[src/rtl/pwm_sample_sequencer.sv]
// Sample FIFO and playback sequencer that feeds duty values to a PWM.
// Define PWM_SEQ_UNDERRUN_COUNT_EN to enable the saturating underrun counter.
module pwm_sample_sequencer #(
   parameter int SAMPLE_WIDTH = 8,
   parameter int FIFO_DEPTH   = 16,
   parameter int PRIME_LEVEL  = 8
) (
   input  logic                          Clock,
   input  logic                          Reset,
   input  logic                          Start,
   input  logic                          Stop,
   input  logic [SAMPLE_WIDTH-1:0]       SampleIn,
   input  logic                          SampleValid,
   output logic                          SampleReady,
   input  logic                          PeriodEnd,
   output logic [SAMPLE_WIDTH-1:0]       Duty,
   output logic                          Playing,
   output logic                          Underrun,
   output logic [$clog2(FIFO_DEPTH):0]   FifoLevel,
   output logic [15:0]                   UnderrunCount
);

   localparam int AW = $clog2(FIFO_DEPTH);
   localparam logic [AW:0] FULL_LVL  = FIFO_DEPTH[AW:0];
   localparam logic [AW:0] PRIME_LVL = PRIME_LEVEL[AW:0];
   localparam logic [SAMPLE_WIDTH-1:0] MID =
      {1'b1, {(SAMPLE_WIDTH-1){1'b0}}};

   typedef enum logic [1:0] {
      IDLE,
      PRIME,
      PLAY,
      DRAIN
   } state_t;

   state_t state;
   state_t state_nxt;

   logic [SAMPLE_WIDTH-1:0] mem [FIFO_DEPTH];
   logic [AW-1:0] wptr;
   logic [AW-1:0] rptr;
   logic empty;
   logic full;
   logic push;
   logic pop;
   logic underrun_ev;
   logic drain_done;

   assign empty = (FifoLevel == '0);
   assign full  = (FifoLevel == FULL_LVL);

   // Room is judged on the registered level only; a same-cycle pop does not free a slot.
   assign SampleReady = !full && !Reset;
   assign push = SampleValid && SampleReady;

   always_ff @(posedge Clock) begin
      if (Reset)
         state <= IDLE;
      else
         state <= state_nxt;
   end

   always_comb begin
      state_nxt = state;
      unique case (state)
         IDLE: begin
            if (Start && !Stop)
               state_nxt = PRIME;
         end
         PRIME: begin
            if (Stop)
               state_nxt = IDLE;
            else if (FifoLevel >= PRIME_LVL)
               state_nxt = PLAY;
         end
         PLAY: begin
            if (Stop)
               state_nxt = DRAIN;
            else if (PeriodEnd && empty)
               state_nxt = PRIME;
         end
         DRAIN: begin
            if (PeriodEnd && empty)
               state_nxt = IDLE;
         end
         default: state_nxt = IDLE;
      endcase
   end

   always_comb begin
      Playing     = 1'b0;
      pop         = 1'b0;
      underrun_ev = 1'b0;
      drain_done  = 1'b0;
      unique case (state)
         PLAY: begin
            Playing     = 1'b1;
            pop         = PeriodEnd && !empty;
            underrun_ev = PeriodEnd && empty && !Stop;
         end
         DRAIN: begin
            Playing    = 1'b1;
            pop        = PeriodEnd && !empty;
            drain_done = PeriodEnd && empty;
         end
         default: begin
         end
      endcase
   end

   always_ff @(posedge Clock) begin
      if (push)
         mem[wptr] <= SampleIn;
   end

   // Pointers are AW bits wide, so they wrap modulo FIFO_DEPTH on their own.
   always_ff @(posedge Clock) begin
      if (Reset) begin
         wptr      <= '0;
         rptr      <= '0;
         FifoLevel <= '0;
         Duty      <= '0;
         Underrun  <= 1'b0;
      end else begin
         Underrun <= underrun_ev;
         if (push)
            wptr <= wptr + 1'b1;
         if (pop)
            rptr <= rptr + 1'b1;
         if (push && !pop)
            FifoLevel <= FifoLevel + 1'b1;
         else if (!push && pop)
            FifoLevel <= FifoLevel - 1'b1;
         if (pop)
            Duty <= mem[rptr];
         else if (underrun_ev)
            Duty <= MID;
         else if (drain_done)
            Duty <= '0;
      end
   end

`ifdef PWM_SEQ_UNDERRUN_COUNT_EN
   logic [15:0] ucnt;

   always_ff @(posedge Clock) begin
      if (Reset)
         ucnt <= '0;
      else if (underrun_ev && ucnt != 16'hFFFF)
         ucnt <= ucnt + 16'd1;
   end

   assign UnderrunCount = ucnt;
`else
   assign UnderrunCount = '0;
`endif

endmodule

[config.mk]
export PLATFORM = asap7
export DESIGN_NAME = pwm_sample_sequencer
export DESIGN_NICKNAME = d
export VERILOG_FILES = /design/src/rtl/pwm_sample_sequencer.sv
export SDC_FILE = /design/constraint.sdc
export NUM_CORES = 1
export LEC_CHECK = 0
export BUFFER_PORTS_ARGS = -buffer_cell BUFx2_ASAP7_75t_R
export CELL_PAD_IN_SITES_DETAIL_PLACEMENT = 1
export CELL_PAD_IN_SITES_GLOBAL_PLACEMENT = 2
export CORE_MARGIN = 2.5
export CORE_UTILIZATION = 35
export CORNER = BC
export CTS_BUF_LIST = BUFx16f_ASAP7_75t_R
export CTS_CLUSTER_SIZE = 10
export DETAILED_ROUTE_END_ITERATION = 8
export PLACE_DENSITY_LB_ADDON = 0.1
export SYNTH_ARGS = -nofsm -noshare
export SYNTH_HDL_FRONTEND = slang
export SYNTH_SLANG_ARGS = --single-unit
[constraint.sdc]
# times in ps, capacitances in fF
create_clock -name Clock -period 255 [get_ports Clock]
set_clock_uncertainty 5 [all_clocks]
set_input_delay 38.25 -clock Clock [delete_from_list [all_inputs] [get_ports Clock]]
set_output_delay 38.25 -clock Clock [all_outputs]
set_load 1 [all_outputs]
==> reports/results.ini, run 1 <==
[synth]
synthDominantCellAreaShare_pct = 41.8
yosysWarningCount = 1
synth_largest_area_cell = DFFHQNx1
syn_area_um2 = 109
syn_area_per_cell_um2 = 0.131
yosysSeqAreaShare_pct = 41.8
synth-seq-cells = 156
postSynthCellCount = 834
netlist_top_cells_area = DFFHQNx1 42%, NAND2x1 18%, OA21x2 8.0%
synth.lib_cells_used.distinct = 37

[pwr]
power.density_cell_area_nw_per_um2 = 22000
p_int_w = 0.00199
power.switching_w = 0.000632
power_frac_seq_pct = 42.0
power.combinational.fraction_pct = 10.5
power.static_leakage_nw = 82.7
power.share.switching_pct = 24.1
share_clk_of_total_power_pct = 47.5
ir_worst_vdd_mv = 7.90

[detailed_routing]
wire_per_inst_um = 2.48
m2_length_um = 1040
detail_route.drc_violations = 0
topRoutingLayerUsed = M5
detailedRoute.firstIterationViolations = 130
m3_wirelength_um = 1200
firstDrtPassIters = 4
m4_length_um = 157
route.vias.total = 7000
drtAntennaViolNets = 0
wirelength_um = 2450
routed_via_count_divided_by_cell_count = 7.10

[min_path]
hold_end = Underrun$_SDFF_PP0_
hp-class = in -> reg
min-delay-start = PeriodEnd
min_delay_path_depth = 2

[cts]
cts_made_buffers = 17
cts_root_buffer = BUFx16f
cts_tree = built
cts_sinks = 156
clk_path_buf_depth = 2
worstSkewPairLatency_ps = 49
clk_pin_slew_ps = 10
post_cts_resize_count = 0
cts_max_level = 4

[final_layout]
fillers = 1780
combined_area_of_the_multi_input_logic_cells_um2 = 53.8
antennaDiodeCount = 0
seq_area_um2 = 45.5
areaGrowthSynthToFinish_pct = 9.72
final_core_utilization_pct = 39.4
final_layout_size_suffix_gt1_share_pct = 29.5
number_of_nets_in_the_layout = 861
layout.cells.most_common_list = 220 x NAND2x1, 154 x DFFHQNx1, 85 x OA21x2
layout.cells.most_common = NAND2x1

[timing]
period_needed_ps = 247
upper_clock_frequency_limit_mhz = 4060
max-slew-margin-rel_pct = 57.2
min_period_over_period_pct = 96.7
setup_viol = 0
finalHoldViolCount = 0
rsz_0062_raised_after_global_routing = no
timing_worst_slew_pin_value_ps = 137
setup_ws_ps = 8.39
timing_max_transition_violations_final = 0

[worst_setup_path]
crit_arrival_ps = 281
buffers_and_inverters_on_the_worst_path = 1
cp_slowest_cell = DFFHQNx1
critPathRequiredTime_ps = 289
worst-path-max-fanout = 3
ff2ff_setup_slack_ps = 8
max_stage_delay_ps = 43
worstPathCellList = AND4x2, AOI211x1, NAND2x2, INVx2, FAx1, FAx1, AND3x1, OR3x1, AOI21x1
critPathKind = reg -> reg
worst_setup_path_end_kind = flop
r2r.worst_path.cells = 9
rr_startpoint = FifoLevel[0]$_SDFFE_PP0P_
worst_setup_path_start_kind = flop
cpLargestDelayFamily = simple AND/OR/NAND/NOR gates
crit-reg2reg-capture = FifoLevel[3]$_SDFFE_PP0P_
path_common_cell = FAx1

[place]
place_worst_setup_slack_ps = -4.17
numPortBuffers = 29
post-dp-hpwl_um = 1730
place.gp.congestion = 0.508

[global_routing]
grt_max_degree = 55
vias_in_the_first_global_route = 6809
gr-total-overflow = 0
global_route_wire_length_before_repair_um = 3750
grt_util_all_layers_pct = 5.88

[floorplan]
die_width_um = 22.6
die_height_um = 22.6
initial_core_util_pct = 35.9
placeable_core_area_um2 = 303
fp-row-count = 64
design.portCount = 46
die-area_um2 = 513

[job]
maxCapViolCount = 0

[status]
run_status = finished clean

area by class of cell:
cell class	count	share of cell area [%]
clock buffer	22	5.90
clock inverter	10	0.830
inverter	46	1.73
multi-input combinational	542	45.0
sequential	156	38.1
tap	128	3.12
tie	16	0.586
timing repair buffer	66	4.71
cell families (layout without fill, tap and decap cells):
group / after synthesis / after routing / share of synthesized area (%)
other cells: 1 / 16 / 0.0402
compound gates: 202 / 202 / 20.5
simple gates: 334 / 334 / 27.9
fa+ha+maj: 2 / 2 / 0.375
buf+inv: 135 / 144 / 8.85
flops: 156 / 156 / 41.8
xor+xnor: 4 / 4 / 0.602
worst max-delay path by stage:
| stage | from | to | slack [ps] | cells after the start |
|---|---|---|---|---|
| finish | FifoLevel[0]$_SDFFE_PP0P_ | FifoLevel[3]$_SDFFE_PP0P_ | 8 | 9 |
| global route | FifoLevel[0]$_SDFFE_PP0P_ | FifoLevel[3]$_SDFFE_PP0P_ | 2 | 9 |
| CTS | FifoLevel[3]$_SDFFE_PP0P_ | FifoLevel[3]$_SDFFE_PP0P_ | 0.9 | 9 |
| detailed placement | FifoLevel[2]$_SDFFE_PP0P_ | FifoLevel[3]$_SDFFE_PP0P_ | -4 | 10 |
| global placement | FifoLevel[2]$_SDFFE_PP0P_ | FifoLevel[3]$_SDFFE_PP0P_ | 3 | 10 |
| floorplan | FifoLevel[3]$_SDFFE_PP0P_ | FifoLevel[3]$_SDFFE_PP0P_ | -11 | 11 |
flip-flops by register name, indices dropped and copies added, names as in the netlist, named ones only:
| name | count |
|---|---|
| wptr | 4 |
| Duty | 8 |
| mem | 128 |
| rptr | 4 |
| FifoLevel | 5 |
| Underrun | 1 |
| state | 2 |
repair_timing:
item                                    4_1_cts  5_1_grt
endpoints found under the setup margin        1        2
hold buffers                                  1        0
endpoints found under the hold margin         2        0
pin swaps                                     1        2
setup buffers                                 1        3
metrics by stage:
step	TNS [ps]	total power (W)	cell area (um^2)	std cells	hold WS (ps)
floorplan	-25.1	0.00137	110	849	29.1
global placement	0	0.00140	111	949	29.9
detailed placement	-5.06	0.00140	111	949	30.1
CTS	0	0.00264	119	983	0.867
global route	0	0.00269	120	986	1.95
finish	0	0.00263	120	986	5.32
synth_stat cells (all sizes together):
cell	n
OR3	14
XNOR2	3
AO211	1
NAND2	221
FA	2
OAI21	29
OR2	1
TIELO	1
DFFHQN	156
NOR3	1
XOR2	1
NOR2	47
AOI21	2
AOI211	2
AND5	4
OA21	85
AND4	7
AND3	15
AO222	1
BUF	89
AND2	9
OR5	3
AOI221	1
AO21	39
AO33	25
OA211	15
AO32	1
AO221	1
INV	46
OR4	12
per-layer routing:
layer	vias up	track usage, %
M4	40	2.01
M5	0	1.53
M3	206	11.9
M1	2771	-
M6	0	0
M2	3983	13.0
M7	-	0
power by group through the flow:
stage | registers, W | logic, W | clock network (W)
6_report | 0.00110 | 0.000276 | 0.00125
5_1_grt | 0.00111 | 0.000291 | 0.00129
4_1_cts | 0.00110 | 0.000275 | 0.00126
3_5_place_dp | 0.00113 | 0.000272 | 0
3_3_place_gp | 0.00113 | 0.000269 | 0
2_1_floorplan | 0.00112 | 0.000254 | 0
Power figures use the tool's default switching activity.
==> inputs of run 2 (changes only) <==
--- a/config.mk
+++ b/config.mk
@@ -9,12 +9,13 @@
 export CELL_PAD_IN_SITES_DETAIL_PLACEMENT = 1
 export CELL_PAD_IN_SITES_GLOBAL_PLACEMENT = 2
 export CORE_MARGIN = 2.5
-export CORE_UTILIZATION = 35
+export CORE_UTILIZATION = 37
 export CORNER = BC
 export CTS_BUF_LIST = BUFx16f_ASAP7_75t_R
 export CTS_CLUSTER_SIZE = 10
 export DETAILED_ROUTE_END_ITERATION = 8
 export PLACE_DENSITY_LB_ADDON = 0.1
+export SETUP_SLACK_MARGIN = 15.0
 export SYNTH_ARGS = -nofsm -noshare
 export SYNTH_HDL_FRONTEND = slang
 export SYNTH_SLANG_ARGS = --single-unit
==> reports/results.ini, run 2 (synthesized netlist as in run 1, its figures left out) <==
[timing]
min_period_over_period_pct = 94.8  ; was 96.7%
period_needed_ps = 242  ; was 247 ps
rsz_0062_raised_after_global_routing = yes  ; was no
timing_worst_slew_pin_value_ps = 85.0  ; was 137 ps
setup_viol = 0  ; unchanged
finalHoldViolCount = 0  ; unchanged
max-slew-margin-rel_pct = 73.4  ; was 57.2%
upper_clock_frequency_limit_mhz = 4140  ; was 4060 MHz
timing_max_transition_violations_final = 0  ; unchanged

[floorplan]
fp-row-count = 62  ; was 64
die_height_um = 22.2  ; was 22.6 um
initial_core_util_pct = 38.0  ; was 35.9%
placeable_core_area_um2 = 287  ; was 303 um^2
design.portCount = 46  ; unchanged
die-area_um2 = 491  ; was 513 um^2
die_width_um = 22.2  ; was 22.6 um

[place]
numPortBuffers = 29  ; unchanged
place.gp.congestion = 0.525  ; was 0.508
dp_cells = 946  ; was 949
post-dp-hpwl_um = 1710  ; was 1730 um

[worst_setup_path]
crit_arrival_ps = 278  ; was 281 ps
worst_setup_path_end_kind = flop  ; unchanged
worst-path-max-fanout = 3  ; unchanged
critPathRequiredTime_ps = 291  ; was 289 ps
critPathKind = reg -> reg  ; unchanged
worst_setup_path_start_kind = flop  ; unchanged

[detailed_routing]
m2_length_um = 1010  ; was 1040 um
route.vias.total = 6995  ; was 7000
firstDrtPassIters = 4  ; unchanged
m3_wirelength_um = 1240  ; was 1200 um
detail_route.drc_violations = 0  ; unchanged
detailedRoute.firstIterationViolations = 153  ; was 130
m4_length_um = 149  ; was 157 um
wirelength_um = 2420  ; was 2450 um
routed_via_count_divided_by_cell_count = 7.06  ; was 7.10
drtAntennaViolNets = 0  ; unchanged
wire_per_inst_um = 2.45  ; was 2.48 um

[cts]
clk_pin_slew_ps = 13  ; was 10 ps
cts_tree = built  ; unchanged
cts_made_buffers = 17  ; unchanged
clk_path_buf_depth = 2  ; unchanged
worstSkewPairLatency_ps = 48  ; was 49 ps
cts_sinks = 156  ; unchanged
cts_root_buffer = BUFx16f  ; unchanged
cts_max_level = 4  ; unchanged

[final_layout]
largest_register_ff_count = 128  ; unchanged
fillers = 1675  ; was 1780
layout.cells.most_common_list = 220 x NAND2x1, 154 x DFFHQNx1, 85 x OA21x2  ; unchanged
number_of_nets_in_the_layout = 870  ; was 861
layout.cells.most_common = NAND2x1  ; unchanged
areaGrowthSynthToFinish_pct = 10.4  ; was 9.72%
antennaDiodeCount = 0  ; unchanged
largestRegisters = mem (128), Duty (8), FifoLevel (5)  ; unchanged
registers.top_by_ff_count = mem  ; unchanged
post_layout_nonfiller_instances = 991  ; was 986
final_layout_size_suffix_gt1_share_pct = 30.0  ; was 29.5%
final_core_utilization_pct = 42.0  ; was 39.4%

[global_routing]
vias_in_the_first_global_route = 6934  ; was 6809
global_route_wire_length_before_repair_um = 3750  ; about the same
grt_max_degree = 30  ; was 55
gr-total-overflow = 0  ; unchanged
grt_util_all_layers_pct = 6.06  ; was 5.88%

[min_path]
hp-class = in -> reg  ; unchanged

[pwr]
power.static_leakage_nw = 84.0  ; was 82.7 nW
ir_worst_vdd_mv = 8.99  ; was 7.90 mV
power.density_cell_area_nw_per_um2 = 22000  ; about the same

[status]
run_status = finished clean  ; unchanged

[job]
maxCapViolCount = 0  ; unchanged

-- run 2: worst paths after layout --
kind / start / slack, ps / cells past startpoint / endpoint
max: FifoLevel[3]$_SDFFE_PP0P_ / 13 / 10 / FifoLevel[4]$_SDFFE_PP0P_
min: PeriodEnd / 6 / 2 / Underrun$_SDFF_PP0_
max reg2reg: FifoLevel[3]$_SDFFE_PP0P_ / 13 / 10 / FifoLevel[4]$_SDFFE_PP0P_
min reg2reg: mem[1][6]$_DFFE_PP_ / 31 / 1 / mem[1][6]$_DFFE_PP_
-- run 2: layer usage --
metal	part of all wire (%)	vias to the layer above	GRT usage (%)
M1	-	2788	-
M2	41	3970	13.1
M3	51	214	12.9
M4	6.1	23	2.02
M5	1.2	0	1.13
M6	0	0	0
M7	0	-	0
-- run 2: layout make-up --
class	instances	area [um^2]	share of cell area, %
Clock buffer	23	7.38	6.14
Clock inverter	9	0.525	0.437
Inverter	46	2.08	1.73
Multi-Input combinational cell	542	53.8	44.8
Sequential cell	156	45.5	37.9
Tap cell	124	3.62	3.01
Tie cell	16	0.700	0.582
Timing Repair Buffer	75	6.59	5.48
-- run 2: per-stage QoR --
stage	hold slack (ps)	setup WS, ps	power [W]	area [um^2]	TNS [ps]
floorplan	29.1	-11.4	0.00137	110	-25.1
global placement	29.8	3.96	0.00140	111	0
detailed placement	30.3	-0.0955	0.00140	111	-0.0955
CTS	3.16	14.8	0.00266	120	0
global route	5.82	7.93	0.00270	120	0
finish	5.87	13.2	0.00264	120	0
-- run 2: where the power goes --
group / switching [W] / internal (W)
Clock: 0.000429 / 0.000829
Combinational: 0.000124 / 0.000159
Sequential: 0.0000638 / 0.00104
Total: 0.000616 / 0.00203
-- run 2: repair_timing --
| action | CTS | global route |
|---|---|---|
| resized for setup | 1 | 1 |
| setup buffers | 7 | 5 |
| hold endpoints to repair | 2 | 0 |
| gates cloned | 0 | 0 |
| pin swaps | 10 | 3 |
| endpoints found under the setup margin | 3 | 11 |
| hold buffers | 1 | 0 |
-- run 2: critical path, stage by stage, from the launching register on --
cell and delay, ps:
DFFHQNx1 45, AND4x2 30, AOI211x1 22, NAND2x2 15, INVx2 7, FAx1 24
BUFx3 20, INVx2 4, OR5x1 30, AND3x1 14, OA21x2 16
==> inputs of run 3 (changes only) <==
--- a/config.mk
+++ b/config.mk
@@ -5,6 +5,7 @@
 export SDC_FILE = /design/constraint.sdc
 export NUM_CORES = 1
 export LEC_CHECK = 0
+export ABC_AREA = 1
 export BUFFER_PORTS_ARGS = -buffer_cell BUFx2_ASAP7_75t_R
 export CELL_PAD_IN_SITES_DETAIL_PLACEMENT = 1
 export CELL_PAD_IN_SITES_GLOBAL_PLACEMENT = 2
@@ -14,6 +15,7 @@
 export CTS_BUF_LIST = BUFx16f_ASAP7_75t_R
 export CTS_CLUSTER_SIZE = 10
 export DETAILED_ROUTE_END_ITERATION = 8
+export GPL_TIMING_DRIVEN = 1
 export PLACE_DENSITY_LB_ADDON = 0.1
 export SETUP_SLACK_MARGIN = 15.0
 export SYNTH_ARGS = -nofsm -noshare
==> reports/results.ini, run 3 <==
[final_layout]
post_layout_nonfiller_instances = 1234  ; was 991
final_layout_size_suffix_gt1_share_pct = 22.6  ; was 30.0%
largestRegisters = mem (128), Duty (8), FifoLevel (5)  ; unchanged
number_of_nets_in_the_layout = 1101  ; was 870
layout.cells.most_common_list = 304 x NOR2x1, 153 x DFFHQNx1, 120 x AOI21x1  ; was 220 x NAND2x1, 154 x DFFHQNx1, 85 x OA21x2
areaGrowthSynthToFinish_pct = 9.42  ; was 10.4%
registers.top_by_ff_count = mem  ; unchanged
final_core_utilization_pct = 41.2  ; was 42.0%
layout.cells.most_common = NOR2x1  ; was NAND2x1
largest_register_ff_count = 128  ; unchanged
final_area_um2 = 141  ; was 120 um^2
antennaDiodeCount = 0  ; unchanged
fillers = 2149  ; was 1675

[synth]
synth.most_common_cell = NOR2x1  ; was NAND2x1
synthDominantCellAreaShare_pct = 35.4  ; was 41.8%
synth_commonest_cells = 304 x NOR2x1, 156 x DFFHQNx1, 120 x AOI21x1, 101 x INVx1, 85 x OA21x2  ; was 221 x NAND2x1, 156 x DFFHQNx1, 85 x OA21x2, 64 x BUFx2, 47 x NOR2x1
synth-seq-cells = 156  ; unchanged
synth.lib_cells_used.distinct = 28  ; was 37
yosys_most_used_dff = DFFHQNx1  ; unchanged
netlist_top_cells_area = DFFHQNx1 35%, NOR2x1 21%, AOI21x1 11%  ; was DFFHQNx1 42%, NAND2x1 18%, OA21x2 8.0%
syn_area_um2 = 129  ; was 109 um^2
synth_largest_area_cell = DFFHQNx1  ; unchanged
asyncSetResetFlopFracSynth_pct = 0  ; unchanged
syn_area_per_cell_um2 = 0.122  ; was 0.131 um^2
yosysWarningCount = 1  ; unchanged
postSynthCellCount = 1056  ; was 834
yosysSeqAreaShare_pct = 35.4  ; was 41.8%

[worst_setup_path]
worstPathCellList = NAND2x2, NOR2x2, AOI21x1, INVx2, NAND2x2, INVx2, FAx1, BUFx3, FAx1, XNOR2x2, INVx2, NOR2x1, AOI21x1, AOI21x1  ; was AND4x2, AOI211x1, NAND2x2, INVx2, FAx1, BUFx3, INVx2, OR5x1, AND3x1, OA21x2
worst_setup_path_start_kind = flop  ; unchanged
crit_arrival_ps = 270  ; was 278 ps
buffers_and_inverters_on_the_worst_path = 4  ; was 3
cpLargestDelayFamily = simple AND/OR/NAND/NOR gates  ; unchanged
critPathKind = reg -> reg  ; unchanged
critPathRequiredTime_ps = 284  ; was 291 ps
max_stage_delay_ps = 45  ; about the same
rr_startpoint = FifoLevel[1]$_SDFFE_PP0P_  ; was FifoLevel[3]$_SDFFE_PP0P_
worst_setup_path_end_kind = flop  ; unchanged
worst-path-max-fanout = 4  ; was 3
cp_slowest_cell = DFFHQNx2  ; was DFFHQNx1
cp-startpoint = FifoLevel[1]$_SDFFE_PP0P_  ; was FifoLevel[3]$_SDFFE_PP0P_

[pwr]
power.static_leakage_nw = 90.1  ; was 84.0 nW
total_chip_power_w = 0.00261  ; was 0.00264 W
ir_worst_vdd_mv = 7.35  ; was 8.99 mV
power.density_cell_area_nw_per_um2 = 18500  ; was 22000 nW/um^2

[detailed_routing]
routed_via_count_divided_by_cell_count = 6.78  ; was 7.06
detailedRoute.firstIterationViolations = 97  ; was 153
m3_wirelength_um = 1510  ; was 1240 um
route.vias.total = 8371  ; was 6995
topRoutingLayerUsed = M5  ; unchanged
drtAntennaViolNets = 0  ; unchanged
detail_route.drc_violations = 0  ; unchanged
m4_length_um = 149  ; unchanged
m2_length_um = 1390  ; was 1010 um
wire_per_inst_um = 2.52  ; was 2.45 um
wirelength_um = 3110  ; was 2420 um
firstDrtPassIters = 2  ; was 4

[global_routing]
vias_in_the_first_global_route = 8008  ; was 6934
gr-total-overflow = 0  ; unchanged
grt_max_degree = 57  ; was 30
global_route_wire_length_before_repair_um = 4620  ; was 3750 um
grt_util_all_layers_pct = 6.77  ; was 6.06%

[floorplan]
placeable_core_area_um2 = 341  ; was 287 um^2
die-area_um2 = 559  ; was 491 um^2
die_width_um = 23.6  ; was 22.2 um
fp-row-count = 68  ; was 62
die_height_um = 23.6  ; was 22.2 um
design.portCount = 46  ; unchanged
initial_core_util_pct = 37.7  ; was 38.0%

[timing]
fin_worst_hold_slack_ps = 12.1  ; was 5.87 ps
upper_clock_frequency_limit_mhz = 4150  ; was 4140 MHz
min_period_over_period_pct = 94.5  ; was 94.8%
timing_max_transition_violations_final = 0  ; unchanged
finalHoldViolCount = 0  ; unchanged
setup_viol = 0  ; unchanged
rsz_0062_raised_after_global_routing = yes  ; unchanged
period_needed_ps = 241  ; was 242 ps
timing_worst_slew_pin_value_ps = 113  ; was 85.0 ps
max-slew-margin-rel_pct = 64.6  ; was 73.4%

[place]
post-dp-hpwl_um = 2110  ; was 1710 um
area_post_placement_um2 = 132  ; was 111 um^2
numPortBuffers = 29  ; unchanged
place.gp.congestion = 0.534  ; was 0.525
dp_cells = 1191  ; was 946

[cts]
cts_root_buffer = BUFx16f  ; unchanged
hold_buffers = 0  ; was 1
cts_max_level = 4  ; unchanged
cts_made_buffers = 17  ; unchanged
clk_pin_slew_ps = 12  ; was 13 ps
cts_tree = built  ; unchanged
cts_sinks = 156  ; unchanged
worstSkewPairLatency_ps = 50  ; was 48 ps
clk_path_buf_depth = 2  ; unchanged

[min_path]
hp-class = in -> reg  ; unchanged
min-delay-start = PeriodEnd  ; unchanged

[status]
run_status = finished clean  ; unchanged

[job]
maxCapViolCount = 0  ; unchanged

==> run 3: worst reg2reg max path: cells and delay by family (launching register included) <==
kind	cells	stage delay, ps
simple gates	4	47
flops	1	45
buf+inv	4	44
compound gates	3	31
fa+ha+maj	2	30
xor+xnor	1	25
==> run 3: final cells by class <==
cell class	count	area, um^2	area share (%)
tap	136	3.97	2.82
tie	16	0.700	0.498
multi-input combinational	709	70.6	50.2
timing repair buffer	81	7.36	5.24
sequential	156	45.5	32.4
clock inverter	10	0.598	0.425
clock buffer	22	7.06	5.02
inverter	104	4.78	3.40
==> run 3: routing by layer <==
metal / up-vias / track usage (%)
M2: 4738 / 15.7
M1: 3364 / -
M6: 0 / 0
M7: - / 0
M3: 227 / 13.7
M4: 42 / 1.95
M5: 0 / 1.41
==> run 3: cell families after synthesis <==
kind of cell | Yosys count | synth area share [%]
AOI/OAI and AO/OA | 312 | 26.4
xor gates and xnor gates | 1 | 0.125
adders and majority gates | 2 | 0.318
buffers and inverters | 190 | 9.62
DFF | 156 | 35.4
other | 1 | 0.0340
and+or+nand+nor | 394 | 28.1
==> run 3: final timing paths <==
kind                                                  end  slack, ps  cells after the start
worst max-delay path            FifoLevel[3]$_SDFFE_PP0P_         14                     14
worst min-delay path                  Underrun$_SDFF_PP0_         12                      3
worst max register to register  FifoLevel[3]$_SDFFE_PP0P_         14                     14
worst min register to register                       flop         40                      2
==> run 3: report_power, final <==
part           switching, W  total, W  internal (W)
clock network      0.000439   0.00124      0.000797
registers         0.0000292   0.00105       0.00102
logic              0.000198  0.000325      0.000127
==> run 3: through the flow <==
stage	setup WS (ps)	TNS, ps
2_1_floorplan	-29.3	-58.4
3_3_place_gp	4.91	0
3_5_place_dp	3.11	0
4_1_cts	11.2	0
5_1_grt	4.98	0
6_report	13.9	0
==> run 3: repair_timing <==
item	in CTS	in global routing
setup buffers	3	8
gates resized for setup	2	0
gates cloned	0	0
pin swaps	3	3
setup endpoints to repair	2	9
